## src/rtl/pwm_capture.sv

```systemverilog
// Three-channel PWM period/high-time capture with an Avalon-MM register view.
// Each channel is synchronized, edge-detected and measured rising-edge to rising-edge.
module pwm_capture #(
  parameter int CNT_WIDTH = 24
) (
  input  logic        clk,
  input  logic        rst,
  input  logic        avs_read,
  input  logic        avs_write,
  input  logic [2:0]  avs_address,
  input  logic [31:0] avs_writedata,
  output logic [31:0] avs_readdata,
  input  logic [2:0]  pwm_in
);

  localparam logic [CNT_WIDTH-1:0] CNT_ZERO = {CNT_WIDTH{1'b0}};
  localparam logic [CNT_WIDTH-1:0] CNT_ONE  = {{(CNT_WIDTH-1){1'b0}}, 1'b1};
  localparam logic [CNT_WIDTH-1:0] CNT_MAX  = {CNT_WIDTH{1'b1}};
  localparam logic [CNT_WIDTH-1:0] CNT_NEAR = CNT_MAX - CNT_ONE;

  logic [2:0]           sync1_q, sync2_q, prev_q;
  logic [2:0]           rise_s;
  logic                 enable_q, enable_d;
  logic                 ctrl_wr_s, clear_s;
  logic [CNT_WIDTH-1:0] period_cnt_q [3];
  logic [CNT_WIDTH-1:0] period_cnt_d [3];
  logic [CNT_WIDTH-1:0] high_cnt_q   [3];
  logic [CNT_WIDTH-1:0] high_cnt_d   [3];
  logic [CNT_WIDTH-1:0] period_cap_q [3];
  logic [CNT_WIDTH-1:0] period_cap_d [3];
  logic [CNT_WIDTH-1:0] high_cap_q   [3];
  logic [CNT_WIDTH-1:0] high_cap_d   [3];
  logic [2:0]           armed_q, armed_d;
  logic [2:0]           valid_q, valid_d;
  logic [2:0]           stale_q, stale_d;
  logic [31:0]          rd_mux_s;
  logic [31:0]          readdata_q, readdata_d;
  logic                 unused_wdata_s;

  function automatic logic [CNT_WIDTH-1:0] sat_inc(input logic [CNT_WIDTH-1:0] v,
                                                   input logic inc);
    if (inc && (v != CNT_MAX)) begin
      return v + CNT_ONE;
    end else begin
      return v;
    end
  endfunction

  function automatic logic [31:0] zext(input logic [CNT_WIDTH-1:0] v);
    logic [31:0] r;
    r = 32'd0;
    r[CNT_WIDTH-1:0] = v;
    return r;
  endfunction

  assign rise_s         = sync2_q & ~prev_q;
  assign ctrl_wr_s      = avs_write && (avs_address == 3'd7);
  assign clear_s        = ctrl_wr_s && avs_writedata[1];
  assign enable_d       = ctrl_wr_s ? avs_writedata[0] : enable_q;
  assign unused_wdata_s = ^avs_writedata[31:2];
  assign avs_readdata   = readdata_q;

  // Per-channel counter, capture and status next-state; clear beats everything.
  always_comb begin
    for (int i = 0; i < 3; i++) begin
      period_cnt_d[i] = period_cnt_q[i];
      high_cnt_d[i]   = high_cnt_q[i];
      period_cap_d[i] = period_cap_q[i];
      high_cap_d[i]   = high_cap_q[i];
      armed_d[i]      = armed_q[i];
      valid_d[i]      = valid_q[i];
      stale_d[i]      = stale_q[i];
      if (clear_s) begin
        period_cnt_d[i] = CNT_ZERO;
        high_cnt_d[i]   = CNT_ZERO;
        period_cap_d[i] = CNT_ZERO;
        high_cap_d[i]   = CNT_ZERO;
        armed_d[i]      = 1'b0;
        valid_d[i]      = 1'b0;
        stale_d[i]      = 1'b0;
      end else if (!enable_q) begin
        period_cnt_d[i] = CNT_ZERO;
        high_cnt_d[i]   = CNT_ZERO;
        armed_d[i]      = 1'b0;
      end else if (rise_s[i]) begin
        period_cnt_d[i] = CNT_ONE;
        high_cnt_d[i]   = CNT_ONE;
        if (armed_q[i]) begin
          period_cap_d[i] = period_cnt_q[i];
          high_cap_d[i]   = high_cnt_q[i];
          valid_d[i]      = 1'b1;
          stale_d[i]      = 1'b0;
        end else begin
          armed_d[i] = 1'b1;
        end
      end else begin
        period_cnt_d[i] = sat_inc(period_cnt_q[i], 1'b1);
        high_cnt_d[i]   = sat_inc(high_cnt_q[i], sync2_q[i]);
        // Disarm as the period counter lands on saturation so no bogus period is captured.
        if (period_cnt_q[i] >= CNT_NEAR) begin
          stale_d[i] = 1'b1;
          armed_d[i] = 1'b0;
        end else begin
          stale_d[i] = stale_q[i];
        end
      end
    end
  end

  // Register-map read mux and one-cycle read-data hold.
  always_comb begin
    rd_mux_s = 32'd0;
    case (avs_address)
      3'd0:    rd_mux_s = zext(high_cap_q[0]);
      3'd1:    rd_mux_s = zext(period_cap_q[0]);
      3'd2:    rd_mux_s = zext(high_cap_q[1]);
      3'd3:    rd_mux_s = zext(period_cap_q[1]);
      3'd4:    rd_mux_s = zext(high_cap_q[2]);
      3'd5:    rd_mux_s = zext(period_cap_q[2]);
      3'd6:    rd_mux_s = {26'd0, stale_q, valid_q};
      3'd7:    rd_mux_s = {31'd0, enable_q};
      default: rd_mux_s = 32'd0;
    endcase
    if (avs_read) begin
      readdata_d = rd_mux_s;
    end else begin
      readdata_d = readdata_q;
    end
  end

  // All state registers, synchronous active-high reset.
  always_ff @(posedge clk) begin
    if (rst) begin
      sync1_q    <= 3'b000;
      sync2_q    <= 3'b000;
      prev_q     <= 3'b000;
      enable_q   <= 1'b1;
      armed_q    <= 3'b000;
      valid_q    <= 3'b000;
      stale_q    <= 3'b000;
      readdata_q <= 32'd0;
      for (int i = 0; i < 3; i++) begin
        period_cnt_q[i] <= CNT_ZERO;
        high_cnt_q[i]   <= CNT_ZERO;
        period_cap_q[i] <= CNT_ZERO;
        high_cap_q[i]   <= CNT_ZERO;
      end
    end else begin
      sync1_q    <= pwm_in;
      sync2_q    <= sync1_q;
      prev_q     <= sync2_q;
      enable_q   <= enable_d;
      armed_q    <= armed_d;
      valid_q    <= valid_d;
      stale_q    <= stale_d;
      readdata_q <= readdata_d;
      for (int i = 0; i < 3; i++) begin
        period_cnt_q[i] <= period_cnt_d[i];
        high_cnt_q[i]   <= high_cnt_d[i];
        period_cap_q[i] <= period_cap_d[i];
        high_cap_q[i]   <= high_cap_d[i];
      end
    end
  end

endmodule

```

## config.mk

```make
export PLATFORM = ihp-sg13g2
export DESIGN_NAME = pwm_capture
export DESIGN_NICKNAME = d
export VERILOG_FILES = /design/src/rtl/pwm_capture.sv
export SDC_FILE = /design/constraint.sdc
export NUM_CORES = 1
export LEC_CHECK = 0
export BUFFER_PORTS_ARGS = -buffer_cell sg13g2_buf_2
export CORE_ASPECT_RATIO = 1.2
export CORE_UTILIZATION = 45
export DETAILED_ROUTE_END_ITERATION = 8
export MAX_ROUTING_LAYER = Metal4
export PLACE_DENSITY = 0.69
export SLEW_MARGIN = 10
export SYNTH_ARGS = -nofsm -noshare
export SYNTH_HDL_FRONTEND = slang
export SYNTH_SLANG_ARGS = --single-unit
```

## constraint.sdc

```tcl
create_clock -name clk -period 3.1 [get_ports clk]
set_input_delay 0.62 -clock clk [delete_from_list [all_inputs] [get_ports clk]]
set_output_delay 0.62 -clock clk [all_outputs]
set_load 0.01 [all_outputs]
```

After elaboration in Yosys (flattened, before gate mapping)
Memory sizes are Yosys's and may differ from the RTL's. Cells that the tools add are included.

Memories kept: 4. RAM bits: 288. Logic and storage cells: 154. Output and inout port bits: 32. Register bits: 51. Bits of input ports: 42.

Multiplexer cells: 79. Bitwise operators: 15. Add/subtract/negate cells: 6. Equality and inequality tests: 16. Reductions and logical operators: 17. Order comparisons: 3.

Memories: high_cap_q (depth 3, bits a word 24, rd ports 3, clocked after memory_dff 0, write ports 3, RTL line 31) `logic [CNT_WIDTH-1:0] high_cap_q [3];`; high_cnt_q (depth 3, bits a word 24, rd ports 3, clocked after memory_dff 0, write ports 3, RTL line 27) `logic [CNT_WIDTH-1:0] high_cnt_q [3];`; period_cap_q (depth 3, bits a word 24, rd ports 3, clocked after memory_dff 0, write ports 3, RTL line 29) `logic [CNT_WIDTH-1:0] period_cap_q [3];`; period_cnt_q (depth 3, bits a word 24, rd ports 3, clocked after memory_dff 0, write ports 3, RTL line 25) `logic [CNT_WIDTH-1:0] period_cnt_q [3];`.

Operators by type and width (count): 2-to-1 mux 24 bit (60); one-hot mux 32 bit (8 select lines) (1); adder 24 x 1 -> 24 bit, second input constant (6); inequality test 24 bit, second input constant (6); greater-or-equal comparator 24 bit, second input constant (3); 2-to-1 mux 1 bit (18); AND reduction 3 bit (6); equality test 3 bit, second input constant (4); bitwise OR 1 bit (12); equality test 3 x 2 -> 1 bit, second input constant (2); inequality test 2 x 1 -> 1 bit, second input constant (3); nonzero test 2 bit (3); logical AND 1 bit (5); AND 3 bit (1); equality test 3 x 1 -> 1 bit, second input constant (1); logical NOT 3 bit (1); NOT 3 bit (1); OR reduction 3 bit (1); OR reduction 2 bit (1); NOT 1 bit (1).

Logic depth before layout (Yosys ltp)
Gate-level depths: netlist of the first run.

Depth in word-level cells: 7. Depth in mapped cells: 10. Depth with buffers taken out: 5.

Least setup slack after synthesis of the first run
Ideal clock, no wire load.

Path kind: input port to flip-flop. From: input port avs_address[0]. To: memory high_cnt_q[0][19]. Library setup time: 0.120 ns. Required time: 2.980 ns. Setup slack: 1.421 ns. Arrival: 1.558 ns. Path buffers: 6. Cell stages on the path: 10. Cells stage by stage: buf_1 -> and4_1 -> buf_1 -> a21o_1 -> buf_2 -> or2_1 -> buf_2 -> buf_2 -> buf_2 -> nor2_1.

RTL lines: start, declared (RTL line 10) `input logic [2:0] avs_address,`; end, declared (RTL line 27).

==> results.json, run 1 <==
{
  "status": "complete, no violations",
  "grt_max_degree": 9,
  "numCtsBuffers": 51,
  "metal3_length_um": 23100,
  "nNetsFinal": 2261,
  "synth_area_per_cell_um2": 16.4,
  "antenna_found_initial": 0,
  "die-area_mm2": 0.0867,
  "worst_skew_pair.late_latency_ns": 0.27,
  "min_path_cells": 1,
  "final_area_mm2": 0.0352,
  "setup_tns_ns": 0,
  "drc": 0,
  "slew_violations": 0,
  "cts_tree": "done",
  "first_pass_iters": 5,
  "hold_start": "sync1_q[0]$_SDFF_PP0_",
  "holdPathEnd": "sync2_q[0]$_SDFF_PP0_",
  "placed_area_mm2": 0.0325,
  "startpoint": "avs_address[0]",
  "setup_viol_count_final": 0,
  "place.port_buffers": 35,
  "leakagePower_uw": 2.09,
  "netlist_instances": 1850,
  "dp_slack_ns": 0.681,
  "power_density_mw_per_mm2": 288,
  "drt-metal2-wl_um": 31900,
  "cp_max_fo": 8,
  "post-route-min-period_ns": 2.12,
  "worst_pin_slew_ns": 0.492,
  "startpoint_type": "primary input",
  "crit_type": "primary input to flip-flop",
  "globalRouteTotalUtil_pct": 12.0,
  "ys_seq_area_share_pct": 53.6,
  "maxUsedRoutingLayer": "Metal4",
  "hp-class": "flip-flop to flip-flop",
  "slowest_delay_ns": 0.42,
  "htreeDepth": 3,
  "postCtsSetupRepairBufs": 0,
  "clk_pin_slew_ns": 0.02,
  "ys.flop_type": "dfrbpq_1",
  "dp_hpwl_um": 45400,
  "grt_pass1_wl_um": 90100,
  "hold_viol": 0,
  "reg2reg_slack_ns": 1.41,
  "synth-seq-cells": 331,
  "dr_total_vias": 13400,
  "crit_chain": "buf_2 > and4_1 > a21oi_1 > nand3_1 > buf_1 > buf_1 > nor3_1",
  "drv_fanout": 0,
  "root_buffer": "buf_16",
  "rsz0062_at_grt": "false",
  "antenna_left": 0,
  "core_area_mm2": 0.0661,
  "vias_per_cell": 6.02,
  "clock_sinks": 331,
  "std_cell_rows": 74,
  "worst_slack_ns": 0.983,
  "cts_resized": 0,
  "vdd_drop_max_mv": 18.5,
  "worstPathArrival_ns": 2.26,
  "dr_wl_metal4_um": 2370,
  "cts_buffer_depth": 3,
  "crit_path_frequent_cell": "buf_1",
  "die_w_um": 272,
  "skew_ns": 0.00474,
  "holdBufCountCts": 0,
  "drive_gt1_share_pct": 4.77,
  "r2r_cells": 8,
  "globalplace.congestion": 0.579,
  "rr_startpoint": "sync2_q[1]$_SDFF_PP0_",
  "drt_iter0_drc": 900,
  "cp_slowest_cell": "nand3_1",
  "finalCritPeriodShare_pct": 68.3,
  "cp.required_ns": 3.24,
  "area_delta_synth_final_pct": 16.2,
  "end_kind": "flip-flop",
  "synth_area_mm2": 0.0303,
  "grt_pass1_vias": 13300,
  "wl_um": 57400,
  "grt_overflow": 0,
  "taps": 0,
  "max_slew_margin_pct": 80.4,
  "timing.rr.end": "high_cap_q[0][34]$_SDFFE_PP0P_",
  "ys_warn_count": 5,
  "antenna_cells": 0,
  "worst_hold_slack_ns": 0.256,
  "start_util_pct": 45.8,
  "pin_count": 74,
  "ys_types": 36,
  "die_y_um": 319,
  "wl_per_cell_um": 25.8,
  "max-cap-violations": 0,
  "max_freq_ghz": 0.472
}
per-layer routing:
metal | vias up | global-route usage, %
Metal3 | 339 | 12.4
Metal1 | 6958 | -
Metal5 | - | -
Metal2 | 6101 | 23.1
Metal4 | 0 | 0.312
critical path, delay by kind of cell:
| kind | cells | cell delay [ns] |
|---|---|---|
| compound gates | 1 | 0.40 |
| buf+inv | 3 | 0.54 |
| simple gates | 3 | 0.69 |
power breakdown:
group,internal [uW],total (uW),switching (uW)
logic,67.7,257,189
registers,5830,5850,20.6
clock network,2720,4030,1310
total,8610,10100,1520
through the flow:
stage                     utilization (%)  std cells  power [uW]
after CTS                            53.2       2224       10200
after floorplan                         -       2187        6060
after global placement               49.2       2166        6140
after detailed placement             49.2       2166        6140
after global routing                 53.2       2224       10300
final                                53.2       2224       10100
cell usage in the layout (no fill, tap or decap), types with 20 or more instances in the layout:
cell type / instances
buf_16: 58
dfrbpq_1: 331
nor3_1: 63
nand3_1: 57
o21ai_1: 48
and4_1: 20
a21oi_1: 241
buf_2: 36
nand4_1: 49
nor4_1: 23
and3_1: 22
nand2_1: 341
tiehi: 331
nor2b_1: 22
nor2_1: 162
buf_1: 128
inv_1: 36
xnor2_1: 51
a221oi_1: 24
a22oi_1: 27
xor2_1: 24
and2_1: 34
mux2_1: 40
registers in the layout, indices dropped and copies added (netlist names):
| name | flops |
|---|---|
| valid_q | 3 |
| avs_readdata | 24 |
| period_cnt_q | 72 |
| period_cap_q | 72 |
| high_cap_q | 72 |
| stale_q | 3 |
| armed_q | 3 |
| sync1_q | 3 |
| sync2_q | 3 |
| enable_q | 1 |
| high_cnt_q | 72 |
| prev_q | 3 |
synthesized netlist by cell type, drive strengths merged (7+ instances only):
| master | number | area share [%] |
|---|---|---|
| nor3 | 67 | 2.1 |
| a22oi | 27 | 0.97 |
| nand3 | 57 | 1.7 |
| xnor2 | 51 | 2.4 |
| nor2 | 163 | 3.9 |
| mux2 | 40 | 2.4 |
| nor2b | 22 | 0.66 |
| nand2 | 341 | 8.2 |
| xor2 | 24 | 1.2 |
| a21oi | 242 | 7.3 |
| and3 | 22 | 0.92 |
| o21ai | 48 | 1.4 |
| inv | 36 | 0.65 |
| nor4 | 29 | 1.3 |
| or2 | 7 | 0.21 |
| and4 | 20 | 0.96 |
| buf | 185 | 4.8 |
| nand4 | 49 | 1.8 |
| or3 | 7 | 0.29 |
| dfrbpq | 331 | 54 |
| a221oi | 24 | 1.2 |
| and2 | 34 | 1.0 |
area by class of cell:
cell class | instances | area [um^2]
fillers | 3664 | 30900
flip-flops and latches | 331 | 16200
multi-input cells | 1296 | 12400
clock buffers | 58 | 2630
tie cells | 339 | 2460
repair buffers | 164 | 1260
inverters | 36 | 196
logic make-up (layout without fill, tap and decap cells):
| kind of cell | after synthesis | after routing | share of synthesized area [%] |
|---|---|---|---|
| other | 2 | 339 | 0.0480 |
| xor gates and xnor gates | 75 | 75 | 3.60 |
| AOI/OAI and AO/OA | 346 | 346 | 11.0 |
| muxes | 43 | 43 | 2.78 |
| and+or+nand+nor | 832 | 832 | 23.5 |
| buffers and inverters | 221 | 258 | 5.42 |
| DFF | 331 | 331 | 53.6 |
worst max-delay path by stage:
stage | endpoint | cells after the start
CTS | period_cnt_q[0][35]$_SDFFE_PP0P_ | 7
detailed placement | period_cnt_q[0][54]$_SDFFE_PP0P_ | 7
global placement | high_cnt_q[0][60]$_SDFFE_PP0P_ | 7
global route | high_cnt_q[0][61]$_SDFFE_PP0P_ | 7
finish | period_cnt_q[0][35]$_SDFFE_PP0P_ | 7
floorplan | high_cnt_q[0][19]$_SDFFE_PP0P_ | 10
Note: power is estimated with default switching activity, not from simulation.
==> run 2, diff against run 1 <==
- clock period: 3.1 -> 2.2 ns (I/O delays scaled with it)
==> run 2 against run 1 <==
Clock-buffer cell count is the same. Power increased by 41%. Critical path depth unchanged. Clock power rose by 41%. Hold slack gained 0.0011 ns. Flip-flop and latch count stayed put. Cell area grew 0.35%. First-iteration DRC count decreased by 16%. Core utilization is 0.19 points higher. Cell count grew 0.63%. Sequential share of layout area is 0.16 points lower. Combinational power increased by 43%.
==> results.json, run 2 (synthesis results as in run 1) <==
{
  "status": "complete, no violations",
  "power_density_mw_per_mm2": 405,
  "taps": 0,
  "worst_pin_slew_ns": 0.473,
  "slowest_delay_ns": 0.26,
  "vias_per_cell": 5.99,
  "total_power_uw": 14300,
  "drive_gt1_share_pct": 5.00,
  "root_buffer": "buf_16",
  "clock_sinks": 331,
  "slew_violations": 0,
  "holdBufCountCts": 0,
  "core_area_mm2": 0.0661,
  "first_pass_iters": 5,
  "drt_iter0_drc": 756,
  "worstPathArrival_ns": 1.78,
  "antenna_left": 0,
  "placed_area_mm2": 0.0326,
  "crit_path_frequent_cell": "buf_1",
  "post-route-min-period_ns": 1.63,
  "antenna_cells": 0,
  "worst_skew_pair.late_latency_ns": 0.28,
  "wl_per_cell_um": 25.8,
  "grt_pass1_vias": 13400,
  "utilization_pct": 53.4,
  "rsz0062_at_grt": "false",
  "grt_overflow": 0,
  "leakagePower_uw": 2.09,
  "cp.required_ns": 2.34,
  "antenna_found_initial": 0,
  "cts_resized": 0,
  "grt_pass1_wl_um": 90600,
  "place.port_buffers": 35,
  "max_slew_margin_pct": 81.1,
  "max-cap-violations": 0,
  "std_cell_rows": 74,
  "finalCritPeriodShare_pct": 74.1,
  "wl_um": 57600,
  "cts_buffer_depth": 3,
  "grt_max_degree": 9,
  "skew_ns": 0.00760,
  "nNetsFinal": 2275,
  "numCtsBuffers": 51,
  "max_freq_ghz": 0.613,
  "area_delta_synth_final_pct": 16.6,
  "start_util_pct": 45.8,
  "die_y_um": 319,
  "postCtsSetupRepairBufs": 0,
  "cp_max_fo": 8,
  "startpoint_type": "primary input",
  "setup_tns_ns": 0,
  "cts_tree": "done",
  "htreeDepth": 3,
  "drv_fanout": 0,
  "dp_hpwl_um": 45400,
  "hp-class": "flip-flop to flip-flop",
  "hold_viol": 0,
  "die-area_mm2": 0.0867,
  "vdd_drop_max_mv": 7.99,
  "globalplace.congestion": 0.588,
  "drc": 0,
  "layout_common_cells": "nand2_1 (341), dfrbpq_1 (331), tiehi (331)",
  "final_area_mm2": 0.0353,
  "mostFrequentLayoutCell": "nand2_1",
  "dr_total_vias": 13400,
  "globalRouteTotalUtil_pct": 12.0,
  "crit_type": "primary input to flip-flop",
  "pin_count": 74,
  "end_kind": "flip-flop",
  "cp_slowest_cell": "and4_1",
  "setup_viol_count_final": 0,
  "crit_chain": "buf_2 > and4_1 > a21o_1 > buf_1 > buf_1 > buf_1 > a21oi_1",
  "die_w_um": 272,
  "clk_pin_slew_ns": 0.02
}
run 2: changes by cell type in the layout (fill, tap and decap cells not counted):
| cell | delta |
|---|---|
| buf_1 | +8 |
| buf_2 | +4 |
| buf_4 | +2 |
run 2: area by class of cell:
type                       count  area [um^2]
sequential                   331        16200
multi-input combinational   1296        12400
clock buffer                  58         2630
timing repair buffer         178         1380
tie                          339         2460
fill                        3621        30800
inverter                      36          196
run 2: path summary, 6_finish.rpt:
check / start / to / slack (ns) / cells past startpoint
worst min register to register: sync1_q[2]$_SDFF_PP0_ / sync2_q[2]$_SDFF_PP0_ / 0.26 / 1
worst max-delay path: avs_address[2] / period_cap_q[0][40]$_SDFFE_PP0P_ / 0.57 / 7
worst min-delay path: sync1_q[2]$_SDFF_PP0_ / sync2_q[2]$_SDFF_PP0_ / 0.26 / 1
worst max register to register: period_cnt_q[0][40]$_SDFFE_PP0P_ / period_cnt_q[0][25]$_SDFFE_PP0P_ / 0.63 / 5
run 2: power breakdown:
| group | switching (uW) | total [uW] | internal (uW) |
|---|---|---|---|
| sequential | 28.2 | 8240 | 8210 |
| clock | 1840 | 5670 | 3830 |
| combinational | 268 | 368 | 99.8 |
| total | 2140 | 14300 | 12100 |
run 2: per-stage QoR:
| step | cells | hold slack [ns] | setup slack (ns) |
|---|---|---|---|
| global route | 2238 | 0.263 | 0.524 |
| floorplan | 2187 | 0.246 | 0.701 |
| global placement | 2180 | 0.250 | 0.334 |
| detailed placement | 2180 | 0.250 | 0.324 |
| finish | 2238 | 0.257 | 0.569 |
| CTS | 2238 | 0.260 | 0.638 |
run 2: metal layers:
layer | part of all wire, % | wire [um] | vias up | GRT usage (%)
Metal2 | 56 | 32100 | 6098 | 23.3
Metal4 | 4.3 | 2470 | 0 | 0.171
Metal3 | 40 | 23100 | 328 | 12.4
Metal1 | - | - | 6987 | -
Metal5 | 0 | 0 | - | -
run 2: critical path, delay by kind of cell:
kind / cells / cell delay, ns
buf+inv: 4 / 0.80
compound gates: 2 / 0.28
simple gates: 1 / 0.26
